## src/rtl/seg7_pkg.sv

```systemverilog
// Shared definitions for the seven-segment display blocks: digit count,
// segment encoding helpers and the packed display-output bundle.
package seg7_pkg;

  localparam int NUM_DIGITS = 8;
  localparam int NIBBLE_W   = 4;
  localparam int SEG_W      = 7;

  // Segment pattern with every segment dark (active-high encoding).
  localparam logic [SEG_W-1:0] SEG_OFF = 7'h00;

  typedef logic [SEG_W-1:0] seg_t;

  // One display update: digit enables, segments {g,f,e,d,c,b,a}, decimal point.
  typedef struct packed {
    logic [NUM_DIGITS-1:0] an;
    seg_t                  seg;
    logic                  dp;
  } disp_t;

  localparam int DISP_W = $bits(disp_t);

  // Hex nibble to active-high segment pattern, bit0 = segment a.
  function automatic seg_t hex2seg(input logic [NIBBLE_W-1:0] nib);
    seg_t s;
    case (nib)
      4'h0:    s = 7'h3F;
      4'h1:    s = 7'h06;
      4'h2:    s = 7'h5B;
      4'h3:    s = 7'h4F;
      4'h4:    s = 7'h66;
      4'h5:    s = 7'h6D;
      4'h6:    s = 7'h7D;
      4'h7:    s = 7'h07;
      4'h8:    s = 7'h7F;
      4'h9:    s = 7'h6F;
      4'hA:    s = 7'h77;
      4'hB:    s = 7'h7C;
      4'hC:    s = 7'h39;
      4'hD:    s = 7'h5E;
      4'hE:    s = 7'h79;
      default: s = 7'h71;
    endcase
    return s;
  endfunction

endpackage

```

## src/rtl/seg7_hex_decode.sv

```systemverilog
// Combinational hex-digit to seven-segment decoder (active-high, bit0 = a).
module seg7_hex_decode
  import seg7_pkg::*;
(
  input  logic [NIBBLE_W-1:0] nibble_i,
  output logic [SEG_W-1:0]    seg_o
);

  assign seg_o = hex2seg(nibble_i);

endmodule

```

## src/rtl/seg7_scan.sv

```systemverilog
// Time-multiplexed 8-digit hex display driver. A prescaler sets the slot
// length, the digit index walks 0..7, and the displayed word is latched
// only at the frame boundary so a frame never mixes two input words.
module seg7_scan
  import seg7_pkg::*;
#(
  parameter int REFRESH_DIV = 100000,
  parameter int BLANK_CYC   = 16,
  parameter int ACTIVE_LOW  = 1
) (
  input  logic                         clk,
  input  logic                         rst,
  input  logic [NUM_DIGITS*NIBBLE_W-1:0] data_in,
  input  logic                         en,
  input  logic                         blank_lz,
  input  logic [NUM_DIGITS-1:0]        dp_mask,
  output logic [NUM_DIGITS-1:0]        an,
  output logic [SEG_W-1:0]             seg,
  output logic                         dp,
  output logic                         frame_done
);

  localparam int WORD_W = NUM_DIGITS * NIBBLE_W;
  localparam int PW     = (REFRESH_DIV > 1) ? $clog2(REFRESH_DIV) : 1;

  localparam logic [PW-1:0] PCNT_LAST  = PW'(REFRESH_DIV - 1);
  localparam logic [PW-1:0] PCNT_BLANK = PW'(BLANK_CYC);
  localparam logic [2:0]    IDX_LAST   = 3'(NUM_DIGITS - 1);

  // XOR mask applied to the active-high display bundle; also the idle value.
  localparam logic [DISP_W-1:0] POL_MASK = (ACTIVE_LOW != 0) ? '1 : '0;

  logic [PW-1:0]     pcnt_q, pcnt_d;
  logic [2:0]        idx_q, idx_d;
  logic [WORD_W-1:0] shadow_q, shadow_d;
  logic              frame_done_q, frame_done_d;
  disp_t             disp_q, disp_d;

  logic              pcnt_wrap;
  logic              frame_end;
  logic [NIBBLE_W-1:0] cur_nibble;
  seg_t              cur_seg;
  logic [NUM_DIGITS-1:0] lz_blank;
  logic              lit;
  disp_t             disp_act;

  assign pcnt_wrap = (pcnt_q == PCNT_LAST);
  assign frame_end = pcnt_wrap && (idx_q == IDX_LAST);

  // Next-state for the prescaler, digit index, shadow word and frame pulse.
  always_comb begin
    pcnt_d       = pcnt_wrap ? '0 : pcnt_q + 1'b1;
    idx_d        = pcnt_wrap ? idx_q + 3'd1 : idx_q;
    shadow_d     = frame_end ? data_in : shadow_q;
    frame_done_d = frame_end;
  end

  // A digit is a leading zero when it and every more significant nibble are
  // zero; the rightmost digit always stays visible so zero still reads "0".
  generate
    for (genvar gi = 0; gi < NUM_DIGITS; gi++) begin : g_lz
      if (gi == 0) begin : g_lsd
        assign lz_blank[gi] = 1'b0;
      end else begin : g_upper
        assign lz_blank[gi] = blank_lz && (shadow_q[WORD_W-1:gi*NIBBLE_W] == '0);
      end
    end
  endgenerate

  assign cur_nibble = shadow_q[NIBBLE_W*idx_q +: NIBBLE_W];

  seg7_hex_decode u_decode (
    .nibble_i (cur_nibble),
    .seg_o    (cur_seg)
  );

  // The first BLANK_CYC cycles of each slot stay dark so the previous
  // digit's segments never ghost onto the newly enabled anode.
  assign lit = en && (pcnt_q >= PCNT_BLANK) && !lz_blank[idx_q];

  // Active-high view of the display for the current slot.
  always_comb begin
    disp_act.an  = '0;
    disp_act.seg = SEG_OFF;
    disp_act.dp  = 1'b0;
    if (lit) begin
      disp_act.an  = NUM_DIGITS'(1) << idx_q;
      disp_act.seg = cur_seg;
      disp_act.dp  = dp_mask[idx_q];
    end
  end

  // Apply output polarity ahead of the output registers.
  always_comb begin
    disp_d = disp_t'(disp_act ^ POL_MASK);
  end

  // State and output registers; reset returns every output to its inactive level.
  always_ff @(posedge clk) begin
    if (rst) begin
      pcnt_q       <= '0;
      idx_q        <= '0;
      shadow_q     <= '0;
      frame_done_q <= 1'b0;
      disp_q       <= disp_t'(POL_MASK);
    end else begin
      pcnt_q       <= pcnt_d;
      idx_q        <= idx_d;
      shadow_q     <= shadow_d;
      frame_done_q <= frame_done_d;
      disp_q       <= disp_d;
    end
  end

  assign an         = disp_q.an;
  assign seg        = disp_q.seg;
  assign dp         = disp_q.dp;
  assign frame_done = frame_done_q;

endmodule

```

## config.mk

```make
export PLATFORM = ihp-sg13g2
export DESIGN_NAME = seg7_scan
export DESIGN_NICKNAME = d
export VERILOG_FILES = /design/src/rtl/seg7_pkg.sv /design/src/rtl/seg7_hex_decode.sv /design/src/rtl/seg7_scan.sv
export SDC_FILE = /design/constraint.sdc
export NUM_CORES = 1
export LEC_CHECK = 0
export BUFFER_PORTS_ARGS = -buffer_cell sg13g2_buf_1
export CAP_MARGIN = 20
export CORE_MARGIN = 25
export CORE_UTILIZATION = 40
export CTS_BUF_LIST = sg13g2_buf_16
export CTS_CLUSTER_DIAMETER = 60
export DETAILED_ROUTE_END_ITERATION = 8
export PLACE_DENSITY = 0.57
export SLEW_MARGIN = 20
export SYNTH_ARGS = -nofsm -noshare
export SYNTH_HDL_FRONTEND = slang
export SYNTH_SLANG_ARGS = --single-unit
```

## constraint.sdc

```tcl
create_clock -name clk -period 2.2 [get_ports clk]
set_input_delay 0.22 -clock clk [delete_from_list [all_inputs] [get_ports clk]]
set_output_delay 0.22 -clock clk [all_outputs]
set_load 0.03 [all_outputs]
```

==> impl_metrics.ini, run 1 <==
[routing]
routed_wl_um = 12200
drt_first_pass_iters = 4
ant_nets = 0
drc_errors = 0
drt-initial-drc-count = 110
vias_per_cell = 5.51
vias = 2834
routedWlPerCell_um = 23.7

[timing]
tns_ns = 0
drv_fanout = 1
hold_viol = 0
rsz0062_at_grt = false
relSlewSlack_pct = 86.3
drv_slew = 0
setup_viol = 0
clock.fmax_ghz = 0.574
period_minus_slack_ns = 1.74
worst_pin_slew_ns = 0.344
fin_crit_sh_pct = 79.2
finClkSkew_ns = 0.00613

[pwr]
p_comb_share_pct = 1.5
clkPwrFrac_pct = 47.8
switching_share_pct = 14.6
pwr-share-seq_pct = 50.7
power_switching_mw = 0.479
p_int_mw = 2.81
ir_drop_mv = 3.12
p_per_area_mw_per_mm2 = 399
p_leak_nw = 530

[setup_path]
regToRegStartpoint = pcnt_q[0]
crit_path_start_kind = flip-flop
required_ns = 2.30
path_max_fanout = 8
endpoint_kind = flip-flop
rrSetupSlack_ns = 0.46
crit_arrival_ns = 1.84
worstSetupPathType = flip-flop to flip-flop
r2r-end = shadow_q[16]
reg2reg_depth = 7

[grt]
grt_usage_pct = 5.51
grt_start_max_net_pins = 17
gr-total-overflow = 0
grt_pass1_wl_um = 19600
antenna_found_initial = 0
grt_pass1_vias = 3148

[cts]
worst_skew_pair.late_latency_ns = 0.21
path_clk_slew_ns = 0.02
cts_tree = done
post_cts_resized = 0
cts_root_buf = buf_16
cts_setup_buffers = 0
cts_sinks = 69
holdBufCountCts = 0
h-tree-depth = 4
cts_made_buffers = 17
clockBufferDepth = 2

[synth]
synth_top_area_share_pct = 50.5
synth_top_cell_by_area = dfrbpq_1
syn_area_per_cell_um2 = 18.8
synth_ff_type = dfrbpq_1
synthTopCellsByCount = 69 x dfrbpq_1, 35 x a21o_1, 35 x and2_1
synth_compound_area_share_pct = 10.9
yosysSeqAreaShare_pct = 50.5
syn_area_mm2 = 0.00669
yosysWarnings = 1
synth_xor_xnor_area_share_pct = 4.12
yosysUniqueCellTypes = 37
yosys-top-cells-area = dfrbpq_1 51%, a21o_1 6.6%, and2_1 4.7%
synthCells = 356
muxShareOfSynthArea_pct = 6.07
synth.most_common_cell = dfrbpq_1
synth_comb_area_leader = simple AND/OR/NAND/NOR gates
yosys.area_share.simple_pct = 22.3
synth-seq-cells = 69

[min_path]
min-delay-start = data_in[1]
min_to = shadow_q[1]
hold_path_class = input port to flip-flop
hold_path_depth = 2

[placed_design]
dp.cells = 486
gp_congestion = 0.514
dpl.hpwl_um = 9660
port_buffers = 60

[layout]
n_fill_cell = 921
finalNonFillerCells = 514
finalNetCount = 549
syn2layout_area_growth_pct = 23.1
multiInputGateArea_mm2 = 0.00290
final-seq-area_mm2 = 0.00338
n_antenna_cell = 0
layout-drive-gt1-share_pct = 4.86

[die]
die_h_um = 179
start_util_pct = 41.7
die-area_mm2 = 0.0322
ioPinCount = 61
die_x_um = 179
core_mm2 = 0.0160
taps = 0
rows = 33

[outcome]
violations = fanout limit
outcome = finished, violations left

[run]
drv_cap = 0
worst max-delay path, cell delays in order (launching register included):
cell and delay (ns):
dfrbpq_1 0.22, and4_1 0.26, nand4_1 0.16, nor4_2 0.21
and3_1 0.26, buf_1 0.19, buf_1 0.19, a21o_1 0.14
layout by cell type, fill, tap and decap left out:
cell / Yosys / final
a21o_1: 35 / 35
a21oi_1: 8 / 8
a21oi_2: 1 / 1
a221oi_1: 6 / 6
a22oi_1: 1 / 1
and2_1: 35 / 35
and3_1: 3 / 3
and4_1: 1 / 1
buf_1: 3 / 81
buf_16: 3 / 17
buf_2: 5 / 2
dfrbpq_1: 69 / 69
inv_1: 3 / 14
mux2_1: 14 / 14
mux4_1: 4 / 4
nand2_1: 16 / 16
nand2_2: 1 / 1
nand2b_1: 5 / 5
nand3_1: 22 / 22
nand3b_1: 2 / 2
nand4_1: 5 / 5
nor2_1: 34 / 34
nor2_2: 1 / 1
nor2b_1: 2 / 2
nor3_1: 13 / 13
nor3_2: 2 / 2
nor4_1: 11 / 11
nor4_2: 1 / 1
o21ai_1: 11 / 11
or2_1: 4 / 4
or3_1: 3 / 3
or4_1: 2 / 2
tiehi: 1 / 69
xnor2_1: 8 / 8
xor2_1: 11 / 11
worst max path at each step:
stage                     startpoint           end  slack (ns)
after global placement     pcnt_q[0]  shadow_q[18]        0.51
after CTS                  pcnt_q[0]  shadow_q[16]        0.46
after global routing       pcnt_q[0]  shadow_q[16]        0.30
after detailed placement   pcnt_q[0]  shadow_q[16]        0.46
after floorplan            pcnt_q[0]  shadow_q[10]        0.88
final                      pcnt_q[0]  shadow_q[16]        0.46
cells by family after synthesis:
| logic type | Yosys count |
|---|---|
| AOI/OAI and AO/OA | 62 |
| muxes | 18 |
| other | 1 |
| xor gates and xnor gates | 19 |
| buffers and inverters | 24 |
| DFF | 69 |
| and+or+nand+nor | 163 |
power by group through the flow:
stage	registers, mW	logic, mW	clock network (mW)
6_report	1.67	0.0505	1.57
5_1_grt	1.67	0.0584	1.66
4_1_cts	1.67	0.0497	1.60
3_5_place_dp	1.68	0.0492	0
3_3_place_gp	1.68	0.0491	0
2_1_floorplan	1.68	0.0275	0
routing by layer:
metal / vias to the layer above / wire, µm / track usage [%]
Metal1: 1553 / - / -
Metal2: 1252 / 6090 / 12.9
Metal3: 29 / 5980 / 9.50
Metal4: 0 / 119 / 0
Metal5: - / 0 / 0
registers in the layout, indices dropped and copies added, names as in the netlist:
register	flops
an	8
dp	1
frame_done	1
idx_q	3
pcnt_q	17
seg	7
shadow_q	32
per-stage QoR:
stage	power (mW)	util, %	hold slack (ns)	worst slack, ns	cell area (µm²)
finish	3.29	51.3	0.185	0.457	8240
global route	3.38	51.3	0.165	0.300	8240
CTS	3.32	51.3	0.170	0.455	8240
detailed placement	1.73	46.2	0.309	0.462	7410
global placement	1.73	46.2	0.297	0.514	7410
floorplan	1.71	-	0.279	0.884	7190
final cells by class:
type | count | area share, %
clock buffers | 17 | 9.36
repair buffers | 83 | 7.36
inverters | 3 | 0.198
multi-input cells | 262 | 35.3
tie cells | 69 | 6.08
flip-flops and latches | 69 | 41.0
clock inverters | 11 | 0.727
Power figures use the tool's default switching activity.
==> run 2: changes to the inputs <==
--- a/config.mk
+++ b/config.mk
@@ -5,6 +5,7 @@
 export SDC_FILE = /design/constraint.sdc
 export NUM_CORES = 1
 export LEC_CHECK = 0
+export ABC_AREA = 1
 export BUFFER_PORTS_ARGS = -buffer_cell sg13g2_buf_1
 export CAP_MARGIN = 20
 export CORE_MARGIN = 25
@@ -12,7 +13,7 @@
 export CTS_BUF_LIST = sg13g2_buf_16
 export CTS_CLUSTER_DIAMETER = 60
 export DETAILED_ROUTE_END_ITERATION = 8
-export PLACE_DENSITY = 0.57
+export PLACE_DENSITY = 0.58
 export SLEW_MARGIN = 20
 export SYNTH_ARGS = -nofsm -noshare
 export SYNTH_HDL_FRONTEND = slang
==> constraint.sdc (replaced) <==
create_clock -name clk -period 1.8 [get_ports clk]
set_input_delay 0.18 -clock clk [delete_from_list [all_inputs] [get_ports clk]]
set_output_delay 0.18 -clock clk [all_outputs]
set_load 0.03 [all_outputs]
==> impl_metrics.ini, run 2 <==
[outcome]
outcome = finished, violations left
violations = fanout limit

[synth]
synth-seq-cells = 69
syn_area_mm2 = 0.00597
yosysUniqueCellTypes = 24
syn_area_per_cell_um2 = 15.4
yosys-top-cells-area = dfrbpq_1 57%, nand2_1 7.9%, o21ai_1 6.5%
synth_top_area_share_pct = 56.6
synth_ff_type = dfrbpq_1
synth_top_cell_by_area = dfrbpq_1
synth.most_common_cell = dfrbpq_1
yosysSeqAreaShare_pct = 56.6
synthCells = 388
yosysWarnings = 1
synthTopCellsByCount = 69 x dfrbpq_1, 65 x nand2_1, 60 x inv_1

[layout]
design_area_mm2 = 0.00783
n_antenna_cell = 0
n_fill_cell = 823
syn2layout_area_growth_pct = 31.1
fin_util_pct = 55.0
mostFrequentLayoutCells = 78 x buf_1, 71 x inv_1, 69 x dfrbpq_1, 69 x tiehi, 65 x nand2_1
final_common_cell = buf_1
layout-drive-gt1-share_pct = 5.79
finalNonFillerCells = 553
finalNetCount = 588
largest_reg_flops = 32
top_register = shadow_q

[min_path]
hold_path_class = input port to flip-flop

[die]
ioPinCount = 61
start_util_pct = 42.0
die_x_um = 172
core_mm2 = 0.0142
rows = 31
taps = 0
die_h_um = 172
die-area_mm2 = 0.0296

[timing]
worst_pin_slew_ns = 0.357
clock.fmax_ghz = 0.627
drv_fanout = 1
tns_ns = 0
drv_slew = 0
finClkSkew_ns = 0.00892
rsz0062_at_grt = false
relSlewSlack_pct = 85.8
setup_viol = 0
fin_crit_sh_pct = 88.7
hold_viol = 0
period_minus_slack_ns = 1.60

[setup_path]
path_max_fanout = 7
cp_common_cell = inv_1
cp_num_buf_inv = 3
path_depth = 11
reg2reg_depth = 11
regToRegStartpoint = idx_q[1]
worstSetupPathType = flip-flop to flip-flop
cp_cell_sequence = inv_1, nor2_2, buf_1, a22oi_1, and3_1, a21oi_1, inv_1, nor2_1, nand2b_1, o21ai_1, nand2_1
endpoint_kind = flip-flop
crit_arrival_ns = 1.68
crit_family = simple AND/OR/NAND/NOR gates
cp_slowest_stage_delay_ns = 0.25
rrSetupSlack_ns = 0.20
critPathLaunch = idx_q[1]
critPathSlowestCell = dfrbpq_1
r2r-end = seg[1]
crit_path_start_kind = flip-flop
endpoint = seg[1]
required_ns = 1.89

[grt]
grt_pass1_wl_um = 18400
grt_start_max_net_pins = 17
grt_usage_pct = 5.59
grt_pass1_vias = 3034
gr-total-overflow = 0
antenna_found_initial = 0

[pwr]
p_leak_nw = 437
p_per_area_mw_per_mm2 = 513
ir_drop_mv = 10.2

[placed_design]
port_buffers = 60
dp.cells = 525
dpl.hpwl_um = 9370
place_area_mm2 = 0.00699
gp_congestion = 0.516

[cts]
cts_setup_buffers = 0
path_clk_slew_ns = 0.02
clockBufferDepth = 2
cts_tree = done
cts_made_buffers = 17
h-tree-depth = 4
cts_root_buf = buf_16
worst_skew_pair.late_latency_ns = 0.21
cts_sinks = 69

[routing]
wl_metal3_um = 5400
vias = 2857
ant_nets = 0
routed_wl_um = 11600
drt_first_pass_iters = 4
wl_metal2_um = 5950
drc_errors = 0
drt-initial-drc-count = 134
vias_per_cell = 5.17
wl_metal4_um = 199
routedWlPerCell_um = 20.9

[run]
drv_cap = 0
-- run 2: stage by stage --
| stage | total power, mW | setup WS (ns) | hold slack [ns] |
|---|---|---|---|
| after floorplan | 2.08 | 0.497 | 0.259 |
| after global placement | 2.11 | 0.213 | 0.268 |
| after detailed placement | 2.11 | 0.126 | 0.295 |
| after CTS | 4.05 | 0.125 | 0.118 |
| after global routing | 4.13 | 0.0273 | 0.115 |
| final | 4.02 | 0.204 | 0.129 |
-- run 2: report_power, final --
| group | switching (mW) | total (mW) | internal, mW |
|---|---|---|---|
| clock | 0.538 | 1.92 | 1.38 |
| sequential | 0.00209 | 2.03 | 2.03 |
| combinational | 0.0428 | 0.0674 | 0.0246 |
-- run 2: worst min path at each step --
stage | slack [ns] | startpoint | end | cells past startpoint
global route | 0.12 | data_in[24] | shadow_q[24] | 3
finish | 0.13 | data_in[24] | shadow_q[24] | 3
detailed placement | 0.29 | pcnt_q[0] | pcnt_q[0] | 1
CTS | 0.12 | data_in[15] | shadow_q[15] | 3
floorplan | 0.26 | pcnt_q[0] | pcnt_q[0] | 1
global placement | 0.27 | pcnt_q[0] | pcnt_q[0] | 1
-- run 2: cells by family (layout without fill, tap and decap cells) --
group                  Yosys count  in the layout  share of synthesized area (%)
AND/OR/NAND/NOR                177            177                           24.9
buffers and inverters           73            170                           7.35
flip-flops                      69             69                           56.6
AO/OA/AOI/OAI                   68             68                           11.0
other                            1             69                          0.122
-- run 2: metal layers --
layer | global-route usage [%] | part of all wire (%) | up-vias
Metal1 | - | - | 1583
Metal2 | 13.2 | 51 | 1226
Metal4 | 0.0921 | 1.7 | 2
Metal5 | 0 | 0.061 | -
Metal3 | 9.45 | 47 | 46
-- run 2: cell type report --
| cell class | count | area [µm²] | area share [%] |
|---|---|---|---|
| Clock buffer | 17 | 771 | 9.85 |
| Multi-Input combinational cell | 245 | 2150 | 27.5 |
| Timing Repair Buffer | 82 | 637 | 8.14 |
| Inverter | 60 | 327 | 4.17 |
| Clock inverter | 11 | 59.9 | 0.765 |
| Tie cell | 69 | 501 | 6.40 |
| Sequential cell | 69 | 3380 | 43.2 |
-- run 2: worst register-to-register path: stages (launching register included) --
cell and delay (ns):
dfrbpq_1 0.25, inv_1 0.11, nor2_2 0.14, buf_1 0.14
a22oi_1 0.09, and3_1 0.11, a21oi_1 0.20, inv_1 0.16
nor2_1 0.11, nand2b_1 0.09, o21ai_1 0.05, nand2_1 0.05
-- run 2: timing repair --
action / in CTS / in global routing
resized for setup: 0 / 2
hold buffers: 0 / 0
setup endpoints to repair: 0 / 4
==> run 3: changes to the inputs <==
--- a/config.mk
+++ b/config.mk
@@ -11,8 +11,9 @@
 export CORE_MARGIN = 25
 export CORE_UTILIZATION = 40
 export CTS_BUF_LIST = sg13g2_buf_16
-export CTS_CLUSTER_DIAMETER = 60
+export CTS_CLUSTER_DIAMETER = 100
 export DETAILED_ROUTE_END_ITERATION = 8
+export GPL_TIMING_DRIVEN = 0
 export PLACE_DENSITY = 0.58
 export SLEW_MARGIN = 20
 export SYNTH_ARGS = -nofsm -noshare
==> impl_metrics.ini, run 3 (synthesis results as in run 2) <==
[routing]
routedWlPerCell_um = 21.6
drt-initial-drc-count = 133
vias_per_cell = 5.17
wl_metal3_um = 5690
wl_metal4_um = 389
ant_nets = 0
wl_metal2_um = 5980
routed_wl_um = 12100
vias = 2890
drc_errors = 0
drt_first_pass_iters = 4

[grt]
gr-total-overflow = 0
grt_start_max_net_pins = 17
grt_pass1_wl_um = 19200
antenna_found_initial = 0
grt_pass1_vias = 3029
grt_usage_pct = 5.84

[layout]
design_area_mm2 = 0.00789
largest_reg_flops = 32
top_register = shadow_q
syn2layout_area_growth_pct = 32.1
n_antenna_cell = 0
finalNetCount = 594
final_common_cell = buf_1
mostFrequentLayoutCells = 73 x buf_1, 71 x inv_1, 69 x dfrbpq_1, 69 x tiehi, 63 x nand2_1
layout-drive-gt1-share_pct = 8.59
n_fill_cell = 820

[cts]
worst_skew_pair.late_latency_ns = 0.21
cts_made_buffers = 17
cts_sinks = 69
clockBufferDepth = 2
path_clk_slew_ns = 0.02
h-tree-depth = 4
cts_root_buf = buf_16
holdBufCountCts = 0
cts_tree = done

[timing]
worst_pin_slew_ns = 0.212
fin_crit_sh_pct = 95.6
clock.fmax_ghz = 0.581
rsz0062_at_grt = true
finClkSkew_ns = 0.00771
drv_slew = 0
drv_fanout = 1
relSlewSlack_pct = 91.5
setup_viol = 0
hold_viol = 0
period_minus_slack_ns = 1.72

[setup_path]
crit_arrival_ns = 1.81
crit_path_start_kind = flip-flop
worstSetupPathType = flip-flop to flip-flop
path_max_fanout = 8
required_ns = 1.89
endpoint_kind = flip-flop
rrSetupSlack_ns = 0.08

[placed_design]
port_buffers = 59
dpl.hpwl_um = 9730
place_area_mm2 = 0.00699
gp_congestion = 0.513

[run]
drv_cap = 0

[die]
die_h_um = 172
die-area_mm2 = 0.0296
start_util_pct = 42.0
ioPinCount = 61
core_mm2 = 0.0142
rows = 31
die_x_um = 172
taps = 0

[min_path]
hold_path_class = input port to flip-flop

[pwr]
p_total_mw = 4.01
ir_drop_mv = 10.6
p_per_area_mw_per_mm2 = 509
p_leak_nw = 434

[outcome]
violations = fanout limit
outcome = finished, violations left
[run 3: cell count changes in the layout (fill, tap and decap cells not counted), sizes merged]
cell / delta
buf: +6
[run 3: path summary, 6_finish.rpt]
check,start,end,depth (start not counted)
setup / recovery,idx_q[0],seg[1],12
hold / removal,data_in[26],shadow_q[26],3
setup reg to reg,idx_q[0],seg[1],12
hold reg to reg,pcnt_q[0],pcnt_q[0],1
[run 3: worst max-delay path, stage by stage (launching register included)]
cell and delay [ns]:
dfrbpq_1 0.28, inv_1 0.10, nor2_1 0.15, buf_2 0.14, buf_2 0.14, a22oi_1 0.08, and3_1 0.10, a21oi_2 0.14
inv_1 0.14, nor2_1 0.11, nand2b_1 0.10, o21ai_1 0.05, nand2_1 0.06
[run 3: metal layers]
metal	track usage, %	vias to the layer above	part of all wire, %
Metal1	-	1600	-
Metal2	14.0	1237	50
Metal3	9.74	53	47
Metal4	0.107	0	3.2
Metal5	0	-	0
[run 3: through the flow]
stage	hold slack, ns	setup slack (ns)	util, %	std cells	setup TNS [ns]
2_1_floorplan	0.259	0.497	-	456	0
3_3_place_gp	0.274	0.129	48.4	515	0
3_5_place_dp	0.283	-0.0652	49.1	528	-0.120
4_1_cts	0.116	0.0584	55.0	556	0
5_1_grt	0.0993	-0.0235	55.4	559	-0.0364
6_report	0.127	0.0789	55.4	559	0
[run 3: cell type report]
cell class              count  area (µm²)  share of cell area [%]
plain buffers              13         112                    1.43
clock buffers              17         771                    9.78
clock inverters            11        59.9                   0.759
inverters                  60         327                    4.14
multi-input cells         245        2180                    27.7
flip-flops and latches     69        3380                    42.9
tie cells                  69         501                    6.35
repair buffers             75         553                    7.02
[run 3: what timing repair did]
item	CTS	global route
hold endpoints to repair	0	0
gates resized for setup	3	8
endpoints found under the setup margin	5	32
pin swaps	0	1
setup buffers	0	3
[run 3: where the power goes]
part           internal, mW  switching, mW  total (mW)
Combinational        0.0215         0.0426      0.0642
Clock                  1.38          0.534        1.91
Sequential             2.03        0.00199        2.03
Total                  3.43          0.579        4.01
